### src/rtl/truth_table_sweeper.sv
// Exhaustive stimulus engine: walks every N_IN-bit input vector in ascending
// order, holds each for DWELL cycles, and scores the DUT response against EXP_TT.
module truth_table_sweeper #(
    parameter int                      N_IN   = 4,
    parameter int                      DWELL  = 1,
    parameter logic [(1<<N_IN)-1:0]    EXP_TT = 16'hA5C3
) (
    input  logic            clk,
    input  logic            rst_n,
    input  logic            start,
    input  logic            abort,
    input  logic            resp,
    output logic [N_IN-1:0] stim,
    output logic            busy,
    output logic            done,
    output logic            pass,
    output logic [N_IN:0]   err_count,
    output logic [N_IN-1:0] first_err_vec,
    output logic            first_err_valid
);

    localparam int              CW         = (DWELL > 1) ? $clog2(DWELL) : 1;
    localparam logic [CW-1:0]   LAST_DWELL = CW'(DWELL - 1);
    localparam logic [CW-1:0]   CNT_ONE    = CW'(1);
    localparam logic [N_IN-1:0] LAST_VEC   = '1;
    localparam logic [N_IN-1:0] VEC_ONE    = N_IN'(1);
    localparam logic [N_IN:0]   ERR_ONE    = (N_IN + 1)'(1);

    typedef enum logic [1:0] {
        IDLE  = 2'd0,
        APPLY = 2'd1,
        DONE  = 2'd2
    } state_t;

    state_t          state, state_nxt;
    logic [CW-1:0]   dwell_cnt, dwell_nxt;
    logic [N_IN-1:0] stim_nxt;
    logic            busy_nxt, done_nxt, pass_nxt;
    logic [N_IN:0]   err_nxt;
    logic [N_IN-1:0] first_vec_nxt;
    logic            first_valid_nxt;

    logic sample;
    logic mismatch;

    assign sample   = (dwell_cnt == LAST_DWELL);
    assign mismatch = (resp != EXP_TT[stim]);

    always_ff @(posedge clk or negedge rst_n) begin
        if (!rst_n) begin
            state           <= IDLE;
            dwell_cnt       <= '0;
            stim            <= '0;
            busy            <= 1'b0;
            done            <= 1'b0;
            pass            <= 1'b0;
            err_count       <= '0;
            first_err_vec   <= '0;
            first_err_valid <= 1'b0;
        end else begin
            state           <= state_nxt;
            dwell_cnt       <= dwell_nxt;
            stim            <= stim_nxt;
            busy            <= busy_nxt;
            done            <= done_nxt;
            pass            <= pass_nxt;
            err_count       <= err_nxt;
            first_err_vec   <= first_vec_nxt;
            first_err_valid <= first_valid_nxt;
        end
    end

    always_comb begin
        state_nxt       = state;
        dwell_nxt       = dwell_cnt;
        stim_nxt        = stim;
        busy_nxt        = busy;
        done_nxt        = done;
        pass_nxt        = pass;
        err_nxt         = err_count;
        first_vec_nxt   = first_err_vec;
        first_valid_nxt = first_err_valid;

        // abort outranks start in every state; scoring results are kept
        if (abort) begin
            state_nxt = IDLE;
            dwell_nxt = '0;
            stim_nxt  = '0;
            busy_nxt  = 1'b0;
            done_nxt  = 1'b0;
            pass_nxt  = 1'b0;
        end else begin
            case (state)
                IDLE, DONE: begin
                    if (start) begin
                        state_nxt       = APPLY;
                        dwell_nxt       = '0;
                        stim_nxt        = '0;
                        busy_nxt        = 1'b1;
                        done_nxt        = 1'b0;
                        pass_nxt        = 1'b0;
                        err_nxt         = '0;
                        first_vec_nxt   = '0;
                        first_valid_nxt = 1'b0;
                    end
                end
                APPLY: begin
                    dwell_nxt = dwell_cnt + CNT_ONE;
                    if (sample) begin
                        if (mismatch) begin
                            err_nxt = err_count + ERR_ONE;
                            if (!first_err_valid) begin
                                first_vec_nxt   = stim;
                                first_valid_nxt = 1'b1;
                            end
                        end
                        dwell_nxt = '0;
                        if (stim == LAST_VEC) begin
                            state_nxt = DONE;
                            stim_nxt  = '0;
                            busy_nxt  = 1'b0;
                            done_nxt  = 1'b1;
                            // the final sample's own verdict must count toward pass
                            pass_nxt  = !mismatch && (err_count == '0);
                        end else begin
                            stim_nxt = stim + VEC_ONE;
                        end
                    end
                end
                default: state_nxt = IDLE;
            endcase
        end
    end

endmodule

### config.mk
export PLATFORM = ihp-sg13g2
export DESIGN_NAME = truth_table_sweeper
export DESIGN_NICKNAME = d
export VERILOG_FILES = /design/src/rtl/truth_table_sweeper.sv
export SDC_FILE = /design/constraint.sdc
export NUM_CORES = 1
export LEC_CHECK = 0
export BUFFER_PORTS_ARGS = -buffer_cell sg13g2_buf_2
export CAP_MARGIN = 20
export CORE_MARGIN = 20
export CORE_UTILIZATION = 35
export DETAILED_ROUTE_END_ITERATION = 8
export PLACE_DENSITY = 0.56
export SLEW_MARGIN = 20
export SYNTH_ARGS = -nofsm -noshare
export SYNTH_HDL_FRONTEND = slang
export SYNTH_SLANG_ARGS = --single-unit
export TNS_END_PERCENT = 50
### constraint.sdc
create_clock -name clk -period 1.1 [get_ports clk]
set_input_delay 0.055 -clock clk [delete_from_list [all_inputs] [get_ports clk]]
set_output_delay 0.055 -clock clk [all_outputs]
set_load 0.01 [all_outputs]
==> impl_metrics.csv, run 1 <==
group,metric,value,unit
outcome,status,"completed",
sta,finalCritPeriodShare,0.9291,
logic_synthesis,syn_avg_cell_area,18.05,um2
power_and_ir_drop,p_int,0.001237,W
floorplan,fp.coreArea,0.004866,mm2
setup_path,crit_chain,"xnor2_1 > xor2_1 > nand3b_1 > buf_4 > mux2_1",
placement,port_buffers,21,
sta,drv_fanout,0,
global_route,track_usage,0.04293,
setup_path,crit_type,"reg -> reg",
setup_path,critPathCaptureType,"register",
power_and_ir_drop,swShare,0.1820,
layout,nNetsFinal,146,
power_and_ir_drop,pwr-share-clk,0.214,
clock_tree,cts_buffers,5,
logic_synthesis,synth.mux.area_fraction,0.07136,
global_route,overflow,0,
layout,final_common_cell,"buf_2",
setup_path,slowest_delay,0.20,ns
routing,dr_total_vias,831,
logic_synthesis,ys.warnings.count,1,
routing,drt-pass1-iter-count,4,
power_and_ir_drop,peakVddDrop,0.003628,V
power_and_ir_drop,p_seq_frac,0.670,
logic_synthesis,synth_simple_gate_area_frac,0.2271,
floorplan,fp-row-count,18,
floorplan,taps,0,
floorplan,dieWidth,111.8,um
sta,finalCriticalPeriod,1.022,ns
clock_tree,h-tree-depth,2,
setup_path,cp-start-kind,"register",
global_route,grt_antenna_before_repair,0,
sta,clock.fmax,978.4,MHz
placement,dp_hpwl,2817,um
setup_path,cp.required,1.17,ns
global_route,grt_pass1_wl,5731,um
floorplan,die-area,0.01250,mm2
logic_synthesis,ys_ff_latch,19,
logic_synthesis,syn_area,0.001805,mm2
global_route,grt_max_degree,9,
floorplan,die_h,111.8,um
logic_synthesis,synth_xor_area_frac,0.03216,
logic_synthesis,syn_nets,105,
sta,clock_skew,0.003495,ns
clock_tree,cts_sinks,19,
clock_tree,clk_latency,0.18,ns
power_and_ir_drop,p_leak,172.8,nW
job,maxCapViolCount,0,
setup_path,crit_arrival,1.09,ns
clock_tree,cts_tree,"done",
logic_synthesis,synth-seq-area-share,0.5156,
routing,first_iter_violations,54,
sta,tightest_slew,0.2367,ns
layout,final_layout_size_suffix_gt1_frac,0.2214,
placement,gp_congestion,0.4949,
sta,rsz0062_at_grt,"no",
sta,holdWs,0.1052,ns
logic_synthesis,synth_comb_area_leader,"simple AND/OR/NAND/NOR gates",
logic_synthesis,synth_cell_types,29,
routing,drc,0,
logic_synthesis,syn_inst,100,
global_route,first_global_vias,866,
layout,final_cell_mix,"buf_2, dfrbpq_1, buf_1, a21oi_1",
routing,wl_per_cell,25.15,um
power_and_ir_drop,power.density,699.5,mW/mm2
layout,syn_to_final_growth,19.80,%
setup_path,path_max_fanout,4,
sta,fin_setup_tns,0,ns
power_and_ir_drop,switchingPower,0.0002754,W
clock_tree,clkSlewWorstSetupHoldPaths,0.04,ns
sta,max_slew_margin,0.9056,
layout,final_util,0.4444,
sta,slew_violations,0,
setup_path,slowest_stage,"dfrbpq_1",
layout,diodes,0,
min_path,hold_path.class,"in -> async",
sta,setup_viol,0,
clock_tree,root_buffer,"buf_4",
floorplan,ioPinCount,22,
floorplan,start_util,0.3710,
clock_tree,clockBufferDepth,2,
sta,hold_viol_final,0,
clock_tree,cts_hold_buf,0,
logic_synthesis,synth_compound_area_frac,0.1216,
layout,fill_cells,324,
routing,vias_per_cell,5.936,
routing,wl,3521,um
power_and_ir_drop,p_comb_frac,0.116,
routing,antenna_left,0,
==> state kept, by name, indices dropped and copies added (netlist names) <==
signal	cells
stim	4
first_err_vec	4
pass	1
first_err_valid	1
done	1
err_count	5
state	2
busy	1
==> routing by layer <==
layer	track usage	part of all wire	vias up	wire length, um
Metal1	-	-	454	-
Metal2	0.1048	0.52	369	1835
Metal4	0	0.011	0	40
Metal3	0.07126	0.47	8	1644
Metal5	0	0	-	0
==> power by group through the flow <==
| stage | registers, W | logic, W | clock network [W] |
|---|---|---|---|
| 2_1_floorplan | 0.00103 | 0.0000933 | 0 |
| 5_1_grt | 0.00102 | 0.000197 | 0.000360 |
| 3_3_place_gp | 0.00102 | 0.000173 | 0 |
| 3_5_place_dp | 0.00103 | 0.000172 | 0 |
| 4_1_cts | 0.00101 | 0.000176 | 0.000333 |
| 6_report | 0.00101 | 0.000175 | 0.000324 |
==> worst max-delay path, delay by kind of cell, from the launching register on <==
family	cells	cell delay, ns
DFF	1	0.20
buffers and inverters	1	0.11
muxes	1	0.13
xor gates and xnor gates	2	0.35
and+or+nand+nor	1	0.13
==> area by class of cell <==
type | instances | area [um2] | share of cell area
repair buffers | 36 | 306.6 | 0.1418
clock buffers | 5 | 72.58 | 0.03356
inverters | 5 | 27.22 | 0.01258
clock inverters | 1 | 5.443 | 0.002517
flip-flops and latches | 19 | 930.8 | 0.4304
multi-input cells | 74 | 820.1 | 0.3792
==> per-stage QoR <==
| stage | power [W] | std cells | area [um2] | setup slack (ns) |
|---|---|---|---|---|
| 2_1_floorplan | 0.001123 | 100 | 1805 | 0.04122 |
| 3_3_place_gp | 0.001196 | 132 | 2059 | 0.03575 |
| 3_5_place_dp | 0.001198 | 132 | 2059 | 0.003106 |
| 4_1_cts | 0.001523 | 139 | 2152 | 0.03213 |
| 5_1_grt | 0.001576 | 140 | 2163 | 0.02007 |
| 6_report | 0.001513 | 140 | 2163 | 0.07796 |
==> cell families (layout without fill, tap and decap cells) <==
kind of cell	after synthesis	after routing
AO/OA/AOI/OAI	22	22
AND/OR/NAND/NOR	41	41
flip-flops	19	19
multiplexers	7	7
buffers and inverters	7	47
XOR/XNOR	4	4
==> worst paths after layout <==
path / from / endpoint / slack [ns] / depth (start not counted)
max: stim[2]$_DFFE_PN0P_ / first_err_vec[1]$_DFFE_PN0P_ / 0.08 / 5
min: rst_n / first_err_vec[0]$_DFFE_PN0P_ / 0.11 / 1
max reg2reg: stim[2]$_DFFE_PN0P_ / first_err_vec[1]$_DFFE_PN0P_ / 0.08 / 5
min reg2reg: done$_DFFE_PN0P_ / done$_DFFE_PN0P_ / 0.29 / 2
max in group asynchronous: rst_n / stim[0]$_DFFE_PN0P_ / 0.69 / 2
min in group clk: start / state[1]$_DFFE_PN0P_ / 0.11 / 4
==> repair_timing <==
action                     in CTS  in global routing
gates resized for setup         0                  1
pin swaps                       1                  1
setup buffers                   1                  1
setup endpoints to repair       4                  6
cloned                          0                  0
==> Yosys cell counts <==
cell type	number	share of area
nand3b_1	1	0.0070
mux2_1	6	0.060
nor4_1	1	0.0060
and4_1	2	0.016
nand2b_1	1	0.0050
a21oi_1	9	0.045
nor2b_1	2	0.010
or4_1	3	0.024
nor3_1	3	0.015
nand3_1	1	0.0050
nand2_1	6	0.024
a22oi_1	1	0.0060
nand4_1	5	0.030
or2_1	1	0.0050
buf_1	1	0.0040
and2_1	7	0.035
nor2_1	4	0.016
buf_8	1	0.013
xnor2_1	3	0.024
dfrbpq_1	19	0.52
or3_1	1	0.0070
nand2b_2	1	0.0080
mux2_2	1	0.011
xor2_1	1	0.0080
and3_1	1	0.0070
o21ai_1	7	0.035
inv_1	5	0.015
nor2_2	1	0.0060
a21o_1	5	0.035
Power figures use the tool's default switching activity.
==> inputs of run 2 (changes only) <==
--- a/config.mk
+++ b/config.mk
@@ -5,12 +5,12 @@
 export SDC_FILE = /design/constraint.sdc
 export NUM_CORES = 1
 export LEC_CHECK = 0
-export BUFFER_PORTS_ARGS = -buffer_cell sg13g2_buf_2
 export CAP_MARGIN = 20
 export CORE_MARGIN = 20
 export CORE_UTILIZATION = 35
 export DETAILED_ROUTE_END_ITERATION = 8
-export PLACE_DENSITY = 0.56
+export DONT_BUFFER_PORTS = 1
+export PLACE_DENSITY = 0.51
 export SLEW_MARGIN = 20
 export SYNTH_ARGS = -nofsm -noshare
 export SYNTH_HDL_FRONTEND = slang
==> run 2 against run 1 <==
Critical path depth unchanged; first-iteration DRC count down 33%; design area down 7.0%; core utilization down 3.1 points; combinational power down 21%; wire length up 1.0%; sequential share of layout area up 3.3 points; count of clock-buffer cells in the layout unchanged; critical endpoint is now first_err_vec[0]$_DFFE_PN0P_; largest power group unchanged; highest routed layer unchanged.
==> impl_metrics.csv, run 2 (synthesis results as in run 1) <==
group,metric,value,unit
sta,fin_setup_tns,0,ns
clock_tree,cts_tree,"done",
floorplan,start_util,0.3710,
global_route,first_global_vias,811,
global_route,grt_use_metal3,0.07648,
global_route,track_usage,0.04251,
routing,drc,0,
sta,tightest_slew,0.2379,ns
placement,port_buffers,0,
layout,syn_to_final_growth,11.36,%
outcome,status,"completed",
setup_path,cp-start-kind,"register",
layout,diodes,0,
power_and_ir_drop,p_leak,185.4,nW
setup_path,slowest_delay,0.20,ns
clock_tree,h-tree-depth,2,
clock_tree,cts_buffers,5,
floorplan,ioPinCount,22,
layout,final_cell_mix,"dfrbpq_1, buf_1, a21oi_1, and2_1, o21ai_1",
layout,largestRegisters,"err_count: 5 flops, first_err_vec: 4 flops, stim: 4 flops",
global_route,grt_busiest_layer,"Metal2",
layout,final_cells,121,
clock_tree,clockBufferDepth,2,
routing,first_iter_violations,36,
setup_path,crit_chain,"xnor2_1 > xor2_1 > nand3b_1 > buf_4 > mux2_1",
min_path,hold_path.class,"in -> reg",
floorplan,die-area,0.01250,mm2
setup_path,crit_type,"reg -> reg",
floorplan,dieWidth,111.8,um
layout,largest_reg_flops,5,
layout,fin_area,0.002010,mm2
routing,vias_per_cell,6.678,
sta,clock_skew,0.003864,ns
global_route,grt_util_metal4,0,
placement,placed_area,0.001854,mm2
clock_tree,clkSlewWorstSetupHoldPaths,0.04,ns
sta,clock.fmax,984.9,MHz
clock_tree,clk_latency,0.19,ns
floorplan,fp-row-count,18,
setup_path,slowest_stage,"dfrbpq_1",
global_route,grt_antenna_before_repair,0,
sta,setup_viol,0,
sta,holdWs,0.01749,ns
layout,largest_register,"err_count",
global_route,overflow,0,
placement,gp_congestion,0.4849,
routing,drt-pass1-iter-count,4,
setup_path,critPathCaptureType,"register",
power_and_ir_drop,power.density,742.2,mW/mm2
global_route,grt_max_degree,20,
routing,dr_total_vias,808,
sta,finalCriticalPeriod,1.015,ns
sta,rsz0062_at_grt,"no",
job,maxCapViolCount,0,
clock_tree,cts_sinks,19,
layout,final_util,0.4131,
floorplan,taps,0,
layout,final_layout_size_suffix_gt1_frac,0.09091,
routing,wl_per_cell,29.40,um
sta,drv_fanout,0,
setup_path,cp.required,1.17,ns
clock_tree,root_buffer,"buf_4",
placement,dp_hpwl,2657,um
floorplan,die_h,111.8,um
floorplan,fp.coreArea,0.004866,mm2
placement,dp.cells,109,
setup_path,crit_arrival,1.09,ns
routing,antenna_left,0,
power_and_ir_drop,peakVddDrop,0.004186,V
routing,wl,3557,um
sta,slew_violations,0,
layout,nNetsFinal,127,
sta,finalCritPeriodShare,0.9230,
sta,hold_viol_final,0,
layout,final_common_cell,"dfrbpq_1",
global_route,grt_pass1_wl,5551,um
setup_path,path_max_fanout,3,
global_route,grtUsagemetal2,0.09576,
sta,max_slew_margin,0.9051,
run 2: changes by cell type in the layout (fill, tap and decap cells not counted):
cell           previous run  this run
nor2_1                    4         3
nor2b_1                   1         2
nor2b_2                   1         0
dlygate4sd3_1             0         2
nor2_2                    1         2
a21oi_2                   0         1
a21oi_1                   9         8
buf_2                    21         0
run 2: per-stage QoR:
| stage | power, W | worst slack (ns) |
|---|---|---|
| 6_report | 0.001492 | 0.08471 |
| 4_1_cts | 0.001500 | 0.05036 |
| 3_3_place_gp | 0.001157 | 0.07166 |
| 2_1_floorplan | 0.001123 | 0.04122 |
| 5_1_grt | 0.001547 | 0.02278 |
| 3_5_place_dp | 0.001158 | 0.06577 |
run 2: metal layers:
layer | wire (um) | vias to the layer above | share of wire
Metal5 | 0 | - | 0
Metal4 | 50 | 0 | 0.014
Metal3 | 1795 | 10 | 0.50
Metal2 | 1711 | 377 | 0.48
Metal1 | - | 421 | -
run 2: final cells by class:
class	count	area [um2]
Clock inverter	1	5.443
Sequential cell	19	930.8
Clock buffer	5	72.58
Timing Repair Buffer	17	148.8
Inverter	5	27.22
Multi-Input combinational cell	74	825.6
Fill cell	304	2856
run 2: where the power goes:
| part | total (W) | switching, W | internal [W] |
|---|---|---|---|
| Clock | 0.000328 | 0.000158 | 0.000170 |
| Sequential | 0.00103 | 0.0000392 | 0.000987 |
| Combinational | 0.000138 | 0.0000757 | 0.0000625 |
run 2: worst max-delay path, delay by kind of cell, from the launching register on:
family	cells	cell delay, ns
xor+xnor	2	0.31
flops	1	0.20
simple gates	1	0.14
mux	1	0.13
buf+inv	1	0.12
run 2: worst paths after layout:
check,startpoint,endpoint,slack (ns),depth (start not counted)
max,stim[2]$_DFFE_PN0P_,first_err_vec[0]$_DFFE_PN0P_,0.08,5
min,abort,stim[0]$_DFFE_PN0P_,0.02,2
max reg2reg,stim[2]$_DFFE_PN0P_,first_err_vec[0]$_DFFE_PN0P_,0.08,5
min reg2reg,done$_DFFE_PN0P_,done$_DFFE_PN0P_,0.32,2
max in group asynchronous,rst_n,stim[0]$_DFFE_PN0P_,0.30,3
min in group asynchronous,rst_n,stim[2]$_DFFE_PN0P_,0.49,2
run 2: timing repair:
action,CTS,global route
gates resized for setup,0,2
hold endpoints to repair,21,0
setup buffers,0,1
hold buffers,2,0
endpoints found under the setup margin,0,6
==> inputs of run 3 (changes only) <==
--- a/config.mk
+++ b/config.mk
@@ -6,13 +6,15 @@
 export NUM_CORES = 1
 export LEC_CHECK = 0
 export CAP_MARGIN = 20
+export CELL_PAD_IN_SITES_DETAIL_PLACEMENT = 0
+export CELL_PAD_IN_SITES_GLOBAL_PLACEMENT = 1
 export CORE_MARGIN = 20
 export CORE_UTILIZATION = 35
 export DETAILED_ROUTE_END_ITERATION = 8
 export DONT_BUFFER_PORTS = 1
-export PLACE_DENSITY = 0.51
+export PLACE_DENSITY = 0.61
 export SLEW_MARGIN = 20
 export SYNTH_ARGS = -nofsm -noshare
 export SYNTH_HDL_FRONTEND = slang
 export SYNTH_SLANG_ARGS = --single-unit
-export TNS_END_PERCENT = 50
+export TNS_END_PERCENT = 30
==> run 3 against run 2 <==
Critical path depth fell by 1; global-route usage is 0.14 points higher; die area unchanged; first-iteration DRC count stayed put; fmax fell by 0.91%; count of clock-buffer cells in the layout is the same; sequential power is essentially flat; largest power group unchanged.
==> impl_metrics.csv, run 3 (synthesis results as in run 1) <==
group,metric,value,unit
outcome,status,"completed",
global_route,grtUsagemetal2,0.1083,
global_route,first_global_vias,794,
layout,final_cell_mix,"dfrbpq_1, buf_1, a21oi_1, and2_1, o21ai_1",
setup_path,r2r_slack,0.08,ns
sta,slew_violations,0,
min_path,holdCritStartpoint,"abort",
clock_tree,cts_sinks,19,
sta,finalCriticalPeriod,1.025,ns
global_route,grt_util_metal4,0,
layout,largestRegisters,"err_count: 5 flops, first_err_vec: 4 flops, stim: 4 flops",
setup_path,ff2ff_path_depth,4,
floorplan,fp-row-count,18,
floorplan,die-area,0.01250,mm2
global_route,grt_use_metal3,0.07213,
clock_tree,clkSlewWorstSetupHoldPaths,0.04,ns
floorplan,dieWidth,111.8,um
clock_tree,h-tree-depth,2,
setup_path,slowest_stage,"and4_2",
setup_path,cp.required,1.16,ns
routing,wl,3855,um
layout,largest_register,"err_count",
sta,finalCritPeriodShare,0.9315,
setup_path,crit_arrival,1.08,ns
clock_tree,clk_latency,0.19,ns
placement,dp_hpwl,2789,um
floorplan,taps,0,
sta,clock.fmax,976.0,MHz
sta,drv_fanout,0,
floorplan,start_util,0.3710,
sta,rsz0062_at_grt,"no",
sta,fin_setup_tns,0,ns
clock_tree,root_buffer,"buf_4",
global_route,grt_max_degree,20,
setup_path,slowest_delay,0.27,ns
clock_tree,cts_setup_buffers,0,
min_path,hold_path.class,"in -> reg",
routing,first_iter_violations,36,
clock_tree,clockBufferDepth,2,
layout,final_layout_size_suffix_gt1_frac,0.08130,
power_and_ir_drop,p_leak,185.0,nW
global_route,track_usage,0.04393,
power_and_ir_drop,total_power,0.001499,W
setup_path,r2r-start,"stim[1]$_DFFE_PN0P_",
floorplan,die_h,111.8,um
layout,largest_reg_flops,5,
placement,gp_congestion,0.4836,
floorplan,ioPinCount,22,
layout,final_common_cell,"dfrbpq_1",
min_path,hold_path_end,"stim[0]$_DFFE_PN0P_",
setup_path,critPathCaptureType,"register",
routing,antenna_left,0,
layout,diodes,0,
setup_path,r2r-end,"pass$_DFFE_PN0P_",
routing,drc,0,
routing,vias_per_cell,6.512,
clock_tree,cts_tree,"done",
setup_path,cp-start-kind,"register",
sta,tightest_slew,0.2427,ns
floorplan,fp.coreArea,0.004866,mm2
setup_path,path_max_fanout,8,
global_route,grt_antenna_before_repair,0,
routing,wl_per_cell,31.34,um
job,maxCapViolCount,0,
sta,clock_skew,0.004543,ns
layout,syn_to_final_growth,11.56,%
sta,setup_viol,0,
global_route,overflow,0,
global_route,grt_busiest_layer,"Metal2",
clock_tree,cts_buffers,5,
routing,drt-pass1-iter-count,4,
sta,max_slew_margin,0.9032,
power_and_ir_drop,peakVddDrop,0.002765,V
sta,hold_viol_final,0,
placement,port_buffers,0,
setup_path,crit_type,"reg -> reg",
layout,nNetsFinal,129,
routing,dr_total_vias,801,
min_path,holdPathStages,2,
global_route,grt_pass1_wl,5724,um
power_and_ir_drop,power.density,744.5,mW/mm2
setup_path,crit_chain,"buf_1 > and4_2 > nand4_1 > o21ai_1",
[run 3: critical path, delay by kind of cell (launching register included)]
family | cells | cell delay, ns
AOI/OAI and AO/OA | 1 | 0.10
DFF | 1 | 0.19
buffers and inverters | 1 | 0.19
and+or+nand+nor | 2 | 0.41
[run 3: layout make-up]
cell class	instances	area (um2)
Clock buffer	5	72.58
Clock inverter	1	5.443
Fill cell	307	2852
Inverter	5	27.22
Multi-Input combinational cell	74	821.9
Sequential cell	19	930.8
Timing Repair Buffer	19	156.0
[run 3: worst max-delay path by stage]
stage,start,slack [ns],cells past startpoint,to
5_1_grt,state[0]$_DFFE_PN0P_,0.02,4,err_count[2]$_DFFE_PN0P_
3_5_place_dp,stim[1]$_DFFE_PN0P_,0.07,4,pass$_DFFE_PN0P_
2_1_floorplan,stim[3]$_DFFE_PN0P_,0.04,4,first_err_vec[0]$_DFFE_PN0P_
6_report,stim[1]$_DFFE_PN0P_,0.08,4,pass$_DFFE_PN0P_
3_3_place_gp,stim[1]$_DFFE_PN0P_,0.06,4,pass$_DFFE_PN0P_
4_1_cts,stim[1]$_DFFE_PN0P_,0.05,4,pass$_DFFE_PN0P_
[run 3: timing repair]
item | CTS | global route
hold buffers | 2 | 0
hold endpoints to repair | 21 | 0
resized for setup | 0 | 2
setup endpoints to repair | 0 | 3
[run 3: power breakdown]
| part | internal (W) | switching (W) | total [W] |
|---|---|---|---|
| Sequential | 0.000986 | 0.0000409 | 0.00103 |
| Clock | 0.000170 | 0.000162 | 0.000332 |
| Combinational | 0.0000628 | 0.0000774 | 0.000140 |
[run 3: per-stage QoR]
stage / utilization / hold slack, ns / std cells / setup WS (ns) / instance area [um2]
after floorplan: - / 0.1520 / 100 / 0.04122 / 1805
after global placement: 0.3855 / 0.1157 / 112 / 0.06043 / 1876
after detailed placement: 0.3855 / 0.1168 / 112 / 0.06521 / 1876
after CTS: 0.4083 / 0.01276 / 120 / 0.05500 / 1987
after global routing: 0.4139 / 0.006988 / 123 / 0.01802 / 2014
final: 0.4139 / 0.01590 / 123 / 0.07537 / 2014
[run 3: layer usage]
layer   vias up  routed length, um
Metal5        -                  0
Metal4        0                 61
Metal3       10               1792
Metal2      370               2001
Metal1      421                  -
